**config.mk**
```make
export PLATFORM = ihp-sg13g2
export DESIGN_NAME = ibm1620_timing_ring
export DESIGN_NICKNAME = d
export VERILOG_FILES = /design/src/rtl/ibm1620_pkg.sv /design/src/rtl/ibm1620_onehot_check.sv /design/src/rtl/ibm1620_timing_ring.sv
export SDC_FILE = /design/constraint.sdc
export NUM_CORES = 1
export LEC_CHECK = 0
export BUFFER_PORTS_ARGS = -buffer_cell sg13g2_buf_2
export CAP_MARGIN = 10
export CORE_MARGIN = 20
export CORE_UTILIZATION = 30
export CTS_CLUSTER_SIZE = 7
export DETAILED_ROUTE_END_ITERATION = 10
export GPL_TIMING_DRIVEN = 0
export PLACE_DENSITY = 0.53
export SYNTH_ARGS = -nofsm -noshare
export SYNTH_HDL_FRONTEND = slang
export SYNTH_HIERARCHICAL = 1
export SYNTH_SLANG_ARGS = --single-unit
```
**constraint.sdc**
```tcl
create_clock -name clk -period 2.15 [get_ports clk]
set_input_delay 0.1075 -clock clk [delete_from_list [all_inputs] [get_ports clk]]
set_output_delay 0.1075 -clock clk [all_outputs]
set_load 0.005 [all_outputs]
```
**src/rtl/ibm1620_pkg.sv**
```systemverilog
// ============================================================================
// ibm1620_pkg - shared types and helpers for the 1620 SMS trigger models. Rev 1.0
// ============================================================================
`default_nettype none

package ibm1620_pkg;

    localparam int unsigned C_STAGES_DEF = 10;
    localparam int unsigned C_CNT_W_DEF  = 16;

    typedef enum logic [1:0] {
        ST_IDLE     = 2'd0,
        ST_RUN      = 2'd1,
        ST_STOPPING = 2'd2
    } ring_state_e;

    // Exactly one bit set; callers zero-extend narrower vectors to 32 bits.
    function automatic logic is_onehot32(input logic [31:0] v);
        return (v != 32'd0) && ((v & (v - 32'd1)) == 32'd0);
    endfunction

endpackage

`default_nettype wire

```
**src/rtl/ibm1620_onehot_check.sv**
```systemverilog
// ============================================================================
// ibm1620_onehot_check - combinational WIDTH-bit one-hot detector. Rev 1.0
// ============================================================================
`default_nettype none

module ibm1620_onehot_check
    import ibm1620_pkg::*;
#(
    parameter int unsigned WIDTH = C_STAGES_DEF
) (
    input  logic [WIDTH-1:0] vec_i,
    output logic             onehot_o
);

    logic [31:0] w_ext;

    assign w_ext    = 32'(vec_i);
    assign onehot_o = is_onehot32(w_ext);

endmodule

`default_nettype wire

```
**src/rtl/ibm1620_timing_ring.sv**
```systemverilog
// ============================================================================
// ibm1620_timing_ring - one-hot machine-cycle ring with cycle-boundary stop.
// Optional macro IBM1620_SINGLE_STEP_EN adds step_mode_i/step_i. Rev 1.0
// ============================================================================
`default_nettype none

module ibm1620_timing_ring
    import ibm1620_pkg::*;
#(
    parameter int unsigned STAGES = C_STAGES_DEF,
    parameter int unsigned CNT_W  = C_CNT_W_DEF
) (
    input  logic              clk,
    input  logic              rst_n,
    input  logic              start_i,
    input  logic              stop_i,
`ifdef IBM1620_SINGLE_STEP_EN
    input  logic              step_mode_i,
    input  logic              step_i,
`endif
    output logic              run_o,
    output logic [STAGES-1:0] phase_o,
    output logic              cycle_end_o,
    output logic [CNT_W-1:0]  cycle_count_o,
    output logic              ring_err_o
);

    localparam logic [STAGES-1:0] C_T0  = {{(STAGES-1){1'b0}}, 1'b1};
    localparam logic [CNT_W-1:0]  C_ONE = {{(CNT_W-1){1'b0}}, 1'b1};

    ring_state_e       state_q, state_d;
    logic [STAGES-1:0] phase_q, phase_d;
    logic [CNT_W-1:0]  count_q, count_d;
    logic              run_q, run_d;
    logic              cycle_end_q, cycle_end_d;
    logic              err_q, err_d;

    logic              w_onehot;
    logic              w_advance;
    logic              w_last;
    logic              w_running;

    ibm1620_onehot_check #(
        .WIDTH (STAGES)
    ) u_onehot (
        .vec_i    (phase_q),
        .onehot_o (w_onehot)
    );

`ifdef IBM1620_SINGLE_STEP_EN
    assign w_advance = !step_mode_i || step_i;
`else
    assign w_advance = 1'b1;
`endif

    assign w_last    = phase_q[STAGES-1];
    assign w_running = (state_q == ST_RUN) || (state_q == ST_STOPPING);

    always_comb begin
        state_d     = state_q;
        phase_d     = phase_q;
        count_d     = count_q;
        run_d       = run_q;
        cycle_end_d = 1'b0;
        err_d       = err_q | (w_running && !w_onehot);

        case (state_q)
            ST_IDLE: begin
                // A simultaneous stop overrides start.
                if (start_i && !stop_i) begin
                    state_d = ST_RUN;
                    phase_d = C_T0;
                    run_d   = 1'b1;
                end
            end
            ST_RUN, ST_STOPPING: begin
                if (w_advance) begin
                    if (w_last) begin
                        cycle_end_d = 1'b1;
                        count_d     = count_q + C_ONE;
                        if ((state_q == ST_STOPPING) || stop_i) begin
                            state_d = ST_IDLE;
                            phase_d = '0;
                            run_d   = 1'b0;
                        end else begin
                            phase_d = C_T0;
                        end
                    end else begin
                        phase_d = {phase_q[STAGES-2:0], phase_q[STAGES-1]};
                        if (stop_i) begin
                            state_d = ST_STOPPING;
                        end
                    end
                end
            end
            default: begin
                state_d = ST_IDLE;
                phase_d = '0;
                run_d   = 1'b0;
            end
        endcase
    end

    always_ff @(posedge clk or negedge rst_n) begin
        if (!rst_n) begin
            state_q     <= ST_IDLE;
            phase_q     <= '0;
            count_q     <= '0;
            run_q       <= 1'b0;
            cycle_end_q <= 1'b0;
            err_q       <= 1'b0;
        end else begin
            state_q     <= state_d;
            phase_q     <= phase_d;
            count_q     <= count_d;
            run_q       <= run_d;
            cycle_end_q <= cycle_end_d;
            err_q       <= err_d;
        end
    end

    assign run_o         = run_q;
    assign phase_o       = phase_q;
    assign cycle_end_o   = cycle_end_q;
    assign cycle_count_o = count_q;
    assign ring_err_o    = err_q;

endmodule

`default_nettype wire

```
---- Yosys cells after proc, flatten, opt, wreduce, memory -nomap -nowiden ----
Index checks and enable logic that the tools add are counted.
operators by class
  reduce and logical (&&, ||, !) cells .... 14
  muxes and demuxes ....................... 15
  add/sub/neg operators ................... 2
  equal/unequal tests ..................... 7
  bitwise logic cells ..................... 2
operator list
  operator                                                               number
  10-bit by 32-bit AND with 32-bit output                                1
  32-bit logical NOT                                                     1
  32-bit nonzero test                                                    1
  10-bit two-way mux                                                     2
  10-bit case mux with 2 select lines                                    1
  16-bit by 1-bit adder with 16-bit output (second input constant)       1
  10-bit by 1-bit subtractor with 11-bit output (second input constant)  1
  2-bit two-way mux                                                      4
  1-bit two-way mux                                                      6
  2-bit != test (second input constant)                                  3
  3-bit != test (second input constant)                                  2
  3-bit AND reduction                                                    2
  2-bit case mux with 2 select lines                                     1
  1-bit logical AND                                                      3
  2-bit by 1-bit == test with 1-bit output (second input constant)       1
  2-bit == test (second input constant)                                  1
  1-bit logical NOT                                                      2
  2-bit logical NOT                                                      1
  1-bit logical OR                                                       2
  1-bit case mux with 2 select lines                                     1
  2-bit AND reduction                                                    1
  2-bit OR reduction                                                     1
  1-bit OR                                                               1
word-level totals
  logic and storage cells ................. 46
  output and inout port bits .............. 29
  register bits after elaboration ......... 31
  input bits .............................. 4

---- Logic depth before layout (Yosys ltp) ----
Gate-level depths: netlist of run 1.
  depth after elaboration ................. 7
  depth in mapped cells ................... 6
  mapped depth without buffers ............ 5

---- Hierarchy ----
Netlist of run 1, hierarchy kept.
by module, submodules not included
  module                seq. area each (sq um)  area an instance (sq um)  times used  cells an instance
  ibm1620_timing_ring   1518.7                  2423.7                    1           118
  ibm1620_onehot_check  0.0                     205.0                     1           18

---- Worst setup path after synthesis of run 1 ----
Ideal clock, no wire load.
  path kind ............................... register to register
  start point ............................. register phase_q[9] (netlist: phase_o[9])
  end point ............................... register count_q[12] (netlist: cycle_count_o[12])
  setup time .............................. 0.123 ns
  clock period less this slack ............ 1.050 ns
  slack ................................... 1.100 ns
  data arrival time ....................... 0.928 ns
  data required time ...................... 2.027 ns
  buffers on the path ..................... 1
  stages on the path, launching flop included .. 6
  cells stage by stage .................... dfrbpq_1 -> buf_1 -> nand3_1 -> nor4_2 -> nand4_1 -> xnor2_1
on the way
  longest elaborated chain between the ends .. 1
RTL lines
  element                        RTL line                    RTL
  start, declared                ibm1620_timing_ring.sv:32   logic [STAGES-1:0] phase_q, phase_d;
  start signal, assigned         ibm1620_timing_ring.sv:114  phase_q <= phase_d;
  2-bit AND reduction (no line)  n/a
  end signal, assigned           ibm1620_timing_ring.sv:115  count_q <= count_d;
  end, declared                  ibm1620_timing_ring.sv:33   logic [CNT_W-1:0] count_q, count_d;
Every way passes these cells.
A chain may end at the register's enable or synchronous reset.

---- Final worst setup path of run 1 ----
  start point ............................. register state_q[0]
  end point ............................... register count_q[12] (netlist: cycle_count_o[12])
on the way
  longest elaborated chain between the ends .. 3
  elaborated cells between the ends (all ways) .. 4
  classes of those cells .................. eq/ne: 2; reduce/logical: 2
RTL lines
  element                                                                           RTL line                    RTL
  start, declared                                                                   ibm1620_timing_ring.sv:31   ring_state_e state_q, state_d;
  start signal, assigned                                                            ibm1620_timing_ring.sv:113  state_q <= state_d;
  2-bit by 1-bit == test with 1-bit output / 2-bit == test (equally long branches)  ibm1620_timing_ring.sv:67   case (state_q)
  2-bit OR reduction *                                                              ibm1620_timing_ring.sv:67
  2-bit AND reduction (no line) *                                                   n/a
Every way passes the cells marked *; elsewhere a longest branch is shown, timed or not.

==> flow_summary.json, run 1 <==
{
  "outcome": "completed",
  "internal_power_w": 0.00125,
  "fin_cells": 188,
  "layout-drive-gt1-share_pct": 25.0,
  "track_usage_pct": 4.09,
  "grt_start_max_net_pins": 9,
  "cellLeakagePower_nw": 348,
  "post-cts-setup-buffer-count": 0,
  "crit_required_ns": 2.25,
  "clk_path_buf_depth": 2,
  "cp_slowest_stage_delay_ns": 0.29,
  "final_net_count": 193,
  "fanout_violations": 0,
  "cts_repair_resize_count": 0,
  "power_w": 0.00164,
  "drt.antenna.violating_nets": 0,
  "dominantRegCellSynth": "sg13g2_dfrbpq_1",
  "grt_pass1_wl_mm": 7.55,
  "die_y_um": 134,
  "worst_slew_pin_tran_ns": 0.268,
  "gp_congestion": 0.507,
  "cp_max_fo": 8,
  "placement_rows": 24,
  "numPlacedInstances": 178,
  "finalHoldViolations": 0,
  "floorplan_die_width_um": 134,
  "critPathSlowestCell": "sg13g2_nor4_2",
  "drt-initial-drc-count": 87,
  "slew_headroom_pct": 89.3,
  "antenna_found_initial": 0,
  "drt-total-wl_mm": 4.96,
  "rsz_0062_raised_after_global_routing": "no",
  "firstDrtPassIters": 4,
  "seq_area_frac_synth_pct": 57.8,
  "core_region_area_um2": 8450,
  "final-max-slew-violation-count": 0,
  "globalRoute.totalOverflow": 0,
  "p_clk_share_pct": 17.4,
  "power.share.switching_pct": 23.8,
  "worstHoldStart": "stop_i",
  "synth_cell_types": 28,
  "setup_viol_count_final": 0,
  "synthesized_nets": 140,
  "critPathKind": "register to register",
  "synthesis.area_um2": 2630,
  "power_per_cell_area_nw_per_um2": 526,
  "worst_hold_path_type": "input port to register",
  "antenna-diode-count": 0,
  "floorplan.io_pins": 33,
  "final.min_clock_period_ns": 1.32,
  "detail_route.wl_per_cell_um": 26.4,
  "worst_ep_arrival_time_ns": 1.43,
  "first_global_vias": 1168,
  "ir_drop_uv": 3800,
  "fmax_mhz": 755,
  "well_tap_count": 0,
  "worst_path_most_repeated_cell": "sg13g2_xnor2_1",
  "timing.max_cap.violations": 0,
  "cts_root_buffer": "sg13g2_buf_4",
  "tcrit_tclk_final_pct": 61.6,
  "routed-via-count": 1110,
  "syn_avg_cell_area_um2": 19.3,
  "worstPathCellList": "buf_8, buf_1, xnor2_1, nor4_2, nand4_1, xnor2_1",
  "remaining_drc_errors": 0,
  "syn_to_final_growth_pct": 19.0,
  "p_switching_w": 0.000392,
  "final.setup_skew_ns": 0.00271,
  "cts_tree": "done",
  "wirelength_metal2_mm": 2.68,
  "io_buffer_count": 32,
  "htree_num_levels": 3,
  "die_area_um2": 17900,
  "critical_path.startpoint_type": "register",
  "initial_core_util_pct": 31.1,
  "cts.reportedPaths.clkPinSlew_ns": 0.04,
  "endpoint_class_of_the_critical_path": "register",
  "share_seq_of_total_power_pct": 59.7,
  "setup-tns-final_ns": 0,
  "holdBufCountCts": 0,
  "dr_wl_metal4_um": 8,
  "yosys_register_bits": 31,
  "route.metal3.wl_mm": 2.26,
  "cts_made_buffers": 9,
  "worst_setup_path_startpoint": "state_q[0]",
  "syn-instance-count": 136,
  "worstReg2RegStart": "state_q[0]",
  "synth-warning-count": 4,
  "final_hpwl_dp_mm": 3.71,
  "logic_gate_share_of_total_power_pct": 22.9,
  "cts_num_sinks": 31,
  "insertion_delay_ns": 0.22,
  "viasPerCell": 5.90
}
area by class of cell:
cell class | instances | area, um2
multi-input cells | 87 | 973
clock inverters | 1 | 5.44
repair buffers | 42 | 363
clock buffers | 9 | 131
flip-flops and latches | 31 | 1520
fillers | 537 | 5320
plain buffers | 4 | 61.7
inverters | 14 | 76.2
cells by family (layout without fill, tap and decap cells):
group | Yosys count | after routing | synth area share (%)
xor gates and xnor gates | 19 | 19 | 10.5
DFF | 31 | 31 | 57.8
buffers and inverters | 18 | 70 | 5.25
muxes | 1 | 1 | 0.759
and+or+nand+nor | 45 | 45 | 16.8
AOI/OAI and AO/OA | 22 | 22 | 8.96
registers in the layout, indices dropped and copies added, names as in the netlist:
signal,flops
cycle_count_o,16
state_q,2
phase_o,10
ring_err_o,1
run_o,1
cycle_end_o,1
cells in the final DEF (no fill, tap or decap), drive strengths merged:
cell type / synthesis / layout
a21oi: 3 / 3
nand3b: 1 / 1
nand2: 8 / 8
nor4: 4 / 4
or2: 1 / 1
nor2: 7 / 7
mux2: 1 / 1
nand4: 5 / 5
nand2b: 4 / 4
o21ai: 6 / 6
nor2b: 1 / 1
inv: 14 / 15
or4: 1 / 1
buf: 4 / 55
and3: 1 / 1
dfrbpq: 31 / 31
xor2: 7 / 7
a21o: 1 / 1
xnor2: 12 / 12
nand3: 6 / 6
a221oi: 3 / 3
a22oi: 9 / 9
and2: 1 / 1
nor3: 4 / 4
and4: 1 / 1
power groups by stage:
stage	Sequential (W)	Clock [W]	Combinational, W
2_1_floorplan	0.000976	0	0.000243
3_3_place_gp	0.000984	0	0.000351
3_5_place_dp	0.000989	0	0.000378
4_1_cts	0.000982	0.000299	0.000381
5_1_grt	0.000992	0.000323	0.000412
6_report	0.000982	0.000286	0.000376
critical path, delay by kind of cell, from the launching register on:
kind | cells | cell delay (ns)
XOR/XNOR | 2 | 0.30
buffers and inverters | 2 | 0.23
flip-flops | 1 | 0.19
AND/OR/NAND/NOR | 2 | 0.47
cell usage after synthesis, types with 4 or more instances:
| cell | number | area share (%) |
|---|---|---|
| sg13g2_a22oi_1 | 9 | 3.7 |
| sg13g2_dfrbpq_1 | 31 | 58 |
| sg13g2_inv_1 | 14 | 2.9 |
| sg13g2_nand2_1 | 7 | 1.9 |
| sg13g2_nand2b_1 | 4 | 1.4 |
| sg13g2_nand3_1 | 6 | 2.1 |
| sg13g2_nand4_1 | 5 | 2.1 |
| sg13g2_nor2_1 | 7 | 1.9 |
| sg13g2_nor3_1 | 4 | 1.4 |
| sg13g2_o21ai_1 | 6 | 2.1 |
| sg13g2_xnor2_1 | 12 | 6.6 |
| sg13g2_xor2_1 | 7 | 3.9 |
worst paths after layout:
path	slack [ns]	end	depth (start not counted)
min in group asynchronous	0.21	cycle_count_o[4]	2
min reg2reg	0.28	cycle_count_o[15]	1
min	0.04	state_q[0]	2
max	0.83	cycle_count_o[12]	6
max in group asynchronous	1.62	phase_o[1]	3
max reg2reg	0.83	cycle_count_o[12]	6
metrics by stage:
stage / hold WS, ns / worst slack (ns) / utilization, % / area (um2)
2_1_floorplan: 0.166 / 1.10 / - / 2630
3_3_place_gp: 0.264 / 0.961 / 34.6 / 2920
3_5_place_dp: 0.269 / 0.828 / 35.4 / 2990
4_1_cts: 0.0291 / 0.801 / 37.0 / 3130
5_1_grt: 0.0139 / 0.710 / 37.0 / 3130
6_report: 0.0438 / 0.826 / 37.0 / 3130
layer usage:
metal	global-route usage [%]	vias to the layer above	part of all wire, %
Metal3	6.85	8	46
Metal2	9.88	500	54
Metal5	0	-	0.081
Metal1	-	600	-
Metal4	0	2	0.16
(Power assumes the default switching activity.)
==> run 2, diff against run 1 <==
Clock period 2.15 ns to 1.39 ns, I/O delays scaled along.
==> run 2 against run 1 <==
Net effect: register-to-register slack got worse by 0.71 ns; routed wire length increased by 0.89%; clock skew about the same; combinational power increased by 55%; global-route usage about the same; final cell count increased by 3.2%; setup slack got worse by 0.71 ns; core utilization increased by 0.67 points; critical endpoint unchanged; sequential cell count unchanged.
==> flow_summary.json, run 2 (synthesis gave the netlist of run 1 again) <==
{
  "outcome": "completed",
  "share_seq_of_total_power_pct": 59.7,
  "syn_to_final_growth_pct": 21.1,
  "final_hpwl_dp_mm": 3.71,
  "power_w": 0.00255,
  "remaining_drc_errors": 0,
  "worst_hold_path_type": "input port to register",
  "insertion_delay_ns": 0.22,
  "layout_commonest_cell": "sg13g2_buf_2",
  "track_usage_pct": 4.10,
  "cellLeakagePower_nw": 344,
  "io_buffer_count": 32,
  "cts_repair_resize_count": 0,
  "worst_slew_pin_tran_ns": 0.255,
  "clk_path_buf_depth": 2,
  "layout-drive-gt1-share_pct": 25.3,
  "timing.max_cap.violations": 0,
  "cts_num_sinks": 31,
  "firstDrtPassIters": 4,
  "r2r_slack_ns": 0.11,
  "internal_power_w": 0.00194,
  "floorplan_die_width_um": 134,
  "floorplan.io_pins": 33,
  "critical_path.startpoint_type": "register",
  "fin_util_pct": 37.7,
  "final.setup_skew_ns": 0.00282,
  "endpoint_class_of_the_critical_path": "register",
  "logic_gate_share_of_total_power_pct": 22.9,
  "initial_core_util_pct": 31.1,
  "drt-total-wl_mm": 5.00,
  "cts_tree": "done",
  "final_net_count": 199,
  "mostFrequentLayoutCells": "sg13g2_buf_2, sg13g2_dfrbpq_1, sg13g2_buf_1, sg13g2_inv_1, sg13g2_xnor2_1",
  "min_path_cells": 3,
  "grt_start_max_net_pins": 9,
  "cts_root_buffer": "sg13g2_buf_4",
  "cts_made_buffers": 9,
  "worstPathCellList": "buf_1, buf_1, nand3_1, nor4_2, buf_2, nand4_1, xnor2_1",
  "routed-via-count": 1135,
  "p_switching_w": 0.000608,
  "final.min_clock_period_ns": 1.28,
  "grt_pass1_wl_mm": 7.57,
  "setup_viol_count_final": 0,
  "tcrit_tclk_final_pct": 91.9,
  "crit_required_ns": 1.49,
  "first_global_vias": 1174,
  "critPathSlowestCell": "sg13g2_dfrbpq_1",
  "cts.reportedPaths.clkPinSlew_ns": 0.04,
  "detail_route.wl_per_cell_um": 25.8,
  "gp_congestion": 0.507,
  "well_tap_count": 0,
  "drt-initial-drc-count": 77,
  "worst_path_most_repeated_cell": "sg13g2_buf_1",
  "crit-reg2reg-capture": "cycle_count_o[12]",
  "final.fill_count": 538,
  "finalHoldViolations": 0,
  "multiInputGateArea_um2": 973,
  "die_y_um": 134,
  "worstHoldStart": "start_i",
  "placement_rows": 24,
  "globalRoute.totalOverflow": 0,
  "power_per_cell_area_nw_per_um2": 800,
  "cp_max_fo": 8,
  "viasPerCell": 5.85,
  "p_clk_share_pct": 17.4,
  "cp_slowest_stage_delay_ns": 0.24,
  "hold-path-endpoint": "state_q[0]",
  "core_region_area_um2": 8450,
  "fmax_mhz": 783,
  "die_area_um2": 17900,
  "worst_ep_arrival_time_ns": 1.38,
  "power.share.switching_pct": 23.9,
  "rr_worst_depth": 7,
  "worstReg2RegStart": "phase_o[9]",
  "drt.antenna.violating_nets": 0,
  "ir_drop_uv": 8660,
  "critPathKind": "register to register",
  "final-max-slew-violation-count": 0,
  "number_of_flip_flops_in_the_largest_register": 16,
  "htree_num_levels": 3,
  "slew_headroom_pct": 89.8,
  "fanout_violations": 0,
  "antenna-diode-count": 0,
  "layout.area.seq_um2": 1520,
  "antenna_found_initial": 0
}
==> run 2: power groups by stage <==
stage / clock (W) / combinational, W / sequential, W
floorplan: 0 / 0.000376 / 0.00151
global placement: 0 / 0.000543 / 0.00152
detailed placement: 0 / 0.000585 / 0.00153
CTS: 0.000462 / 0.000591 / 0.00152
global route: 0.000499 / 0.000639 / 0.00154
finish: 0.000443 / 0.000584 / 0.00152
==> run 2: what timing repair did <==
| item | 4_1_cts | 5_1_grt |
|---|---|---|
| hold buffers | 1 | 0 |
| hold endpoints to repair | 1 | 0 |
| endpoints found under the setup margin | 0 | 4 |
| setup buffers | 0 | 5 |
==> run 2: layer usage <==
metal	track usage, %	vias up	wire, um
Metal1	-	612	-
Metal2	9.88	510	2680
Metal3	6.87	11	2290
Metal4	0	2	28
Metal5	0	-	3
==> run 2: metrics by stage <==
| stage | cell area [um2] | instances | setup TNS [ns] | setup WS, ns | hold WS, ns |
|---|---|---|---|---|---|
| finish | 3180 | 194 | 0 | 0.113 | 0.0347 |
| global route | 3180 | 194 | -0.00591 | -0.00390 | 0.00524 |
| CTS | 3140 | 189 | 0 | 0.0405 | 0.0198 |
| detailed placement | 2990 | 178 | 0 | 0.0678 | 0.231 |
| global placement | 2920 | 168 | 0 | 0.201 | 0.226 |
| floorplan | 2630 | 136 | 0 | 0.340 | 0.128 |
==> run 2: worst max-delay path: cells and delay by family, from the launching register on <==
family,cells,cell delay [ns]
and+or+nand+nor,3,0.41
buffers and inverters,3,0.40
xor gates and xnor gates,1,0.11
DFF,1,0.24
==> run 2: worst max-delay path by stage <==
stage | end | cells past startpoint | slack, ns | startpoint
final | cycle_count_o[12] | 7 | 0.11 | phase_o[9]
after CTS | cycle_count_o[12] | 6 | 0.04 | state_q[0]
after floorplan | cycle_count_o[12] | 5 | 0.34 | phase_o[9]
after global routing | cycle_count_o[12] | 7 | -0.004 | phase_o[9]
after global placement | cycle_count_o[12] | 5 | 0.20 | phase_o[9]
after detailed placement | cycle_count_o[12] | 6 | 0.07 | state_q[0]
==> run 2: layout make-up <==
type	count	share of cell area [%]
clock inverter	1	0.171
inverter	14	2.39
multi-input combinational	87	30.5
clock buffer	9	4.10
sequential	31	47.7
buffer	4	1.94
timing repair buffer	48	13.2
==> run 3, diff against run 2 <==
==> constraint.sdc (replaced) <==
create_clock -name clk -period 1.39 [get_ports clk]
set_input_delay 0.278 -clock clk [delete_from_list [all_inputs] [get_ports clk]]
set_output_delay 0.278 -clock clk [all_outputs]
set_load 0.005 [all_outputs]
==> run 3 against run 2 <==
Net effect: clock-buffer cell count unchanged; largest power group unchanged; total power about the same; routed wire length increased by 0.70%; largest cell class unchanged.
==> flow_summary.json, run 3 (synthesis gave the netlist of run 1 again) <==
{
  "insertion_delay_ns": 0.22,
  "setup_viol_count_final": 0,
  "setup-tns-final_ns": 0,
  "drt-initial-drc-count": 83,
  "final_net_count": 198,
  "holdBufCountCts": 0,
  "initial_core_util_pct": 31.1,
  "io_buffer_count": 32,
  "track_usage_pct": 4.09,
  "drt.antenna.violating_nets": 0,
  "die_y_um": 134,
  "layout_commonest_cell": "sg13g2_buf_2",
  "cts_tree": "done",
  "remaining_drc_errors": 0,
  "drt-total-wl_mm": 5.04,
  "worst_ep_arrival_time_ns": 1.38,
  "mostFrequentLayoutCells": "sg13g2_buf_2, sg13g2_dfrbpq_1, sg13g2_buf_1, sg13g2_inv_1, sg13g2_xnor2_1",
  "well_tap_count": 0,
  "tcrit_tclk_final_pct": 91.7,
  "syn_to_final_growth_pct": 20.5,
  "numPlacedInstances": 178,
  "htree_num_levels": 3,
  "fmax_mhz": 785,
  "cts.reportedPaths.clkPinSlew_ns": 0.04,
  "final-max-slew-violation-count": 0,
  "viasPerCell": 5.89,
  "antenna_found_initial": 0,
  "detail_route.wl_per_cell_um": 26.1,
  "clk_path_buf_depth": 2,
  "cellLeakagePower_nw": 345,
  "routed-via-count": 1137,
  "gp_congestion": 0.507,
  "endpoint_class_of_the_critical_path": "register",
  "final.min_clock_period_ns": 1.27,
  "floorplan_die_width_um": 134,
  "power_per_cell_area_nw_per_um2": 804,
  "worst_slew_pin_tran_ns": 0.257,
  "core_region_area_um2": 8450,
  "outcome": "completed",
  "fin_cells": 193,
  "slew_headroom_pct": 89.8,
  "layout-drive-gt1-share_pct": 25.4,
  "timing.max_cap.violations": 0,
  "cp_max_fo": 8,
  "die_area_um2": 17900,
  "placement_rows": 24,
  "final.setup_skew_ns": 0.00338,
  "critPathKind": "register to register",
  "cts_root_buffer": "sg13g2_buf_4",
  "first_global_vias": 1168,
  "crit_required_ns": 1.49,
  "grt_start_max_net_pins": 9,
  "floorplan.io_pins": 33,
  "final_hpwl_dp_mm": 3.71,
  "worst_hold_path_type": "input port to register",
  "cts_made_buffers": 9,
  "ir_drop_uv": 8660,
  "finalHoldViolations": 0,
  "critical_path.startpoint_type": "register",
  "globalRoute.totalOverflow": 0,
  "number_of_flip_flops_in_the_largest_register": 16,
  "antenna-diode-count": 0,
  "cts_num_sinks": 31,
  "firstDrtPassIters": 4,
  "r2r_slack_ns": 0.12,
  "fanout_violations": 0,
  "grt_pass1_wl_mm": 7.55
}
[run 3: cell types whose count changed in the layout (fill, tap and decap cells not counted), sizes merged]
cell	delta
dlygate4sd3	-1
[run 3: final timing paths]
| path | startpoint | end | cells after the start |
|---|---|---|---|
| min | stop_i | state_q[0] | 2 |
| max in group asynchronous | rst_n | phase_o[2] | 3 |
| min reg2reg | cycle_count_o[15] | cycle_count_o[15] | 1 |
| max | phase_o[9] | cycle_count_o[12] | 7 |
| min in group asynchronous | rst_n | cycle_count_o[4] | 2 |
| max reg2reg | phase_o[9] | cycle_count_o[12] | 7 |
[run 3: metrics by stage]
stage                     utilization, %  setup slack [ns]  power (W)  hold slack [ns]  instance area (um2)
final                               37.5             0.115    0.00255            0.219                 3170
after floorplan                        -             0.340    0.00188            0.264                 2630
after global placement              34.6             0.201    0.00207            0.270                 2920
after detailed placement            35.4            0.0678    0.00212            0.272                 2990
after CTS                           37.0            0.0405    0.00257            0.200                 3130
after global routing                37.5          -0.00390    0.00267            0.184                 3170
[run 3: worst max-delay path, cell delays in order, from the launching register on]
cell             delay [ns]
sg13g2_dfrbpq_1        0.23
sg13g2_buf_1           0.10
sg13g2_buf_1           0.16
sg13g2_nand3_1         0.13
sg13g2_nor4_2          0.15
sg13g2_buf_2           0.13
sg13g2_nand4_1         0.13
sg13g2_xnor2_1         0.11
[run 3: layout make-up]
cell class                      instances  area [um2]
Clock buffer                            9         131
Multi-Input combinational cell         87         973
Fill cell                             539        5280
Buffer                                  4        61.7
Inverter                               14        76.2
Clock inverter                          1        5.44
Timing Repair Buffer                   47         403
Sequential cell                        31        1520
[run 3: where the power goes]
| group | switching [W] | internal [W] | total [W] |
|---|---|---|---|
| Sequential | 0.000117 | 0.00140 | 0.00152 |
| Clock | 0.000205 | 0.000238 | 0.000443 |
| Combinational | 0.000287 | 0.000296 | 0.000583 |
[run 3: what timing repair did]
item,CTS,global route
endpoints found under the setup margin,0,4
endpoints found under the hold margin,0,0
setup buffers,0,5
resized for setup,0,0
[run 3: per-layer routing]
metal	GRT usage, %	routed length [um]	vias up
Metal4	0	40	0
Metal1	-	-	608
Metal2	9.88	2680	521
Metal5	0	0	-
Metal3	6.85	2320	8
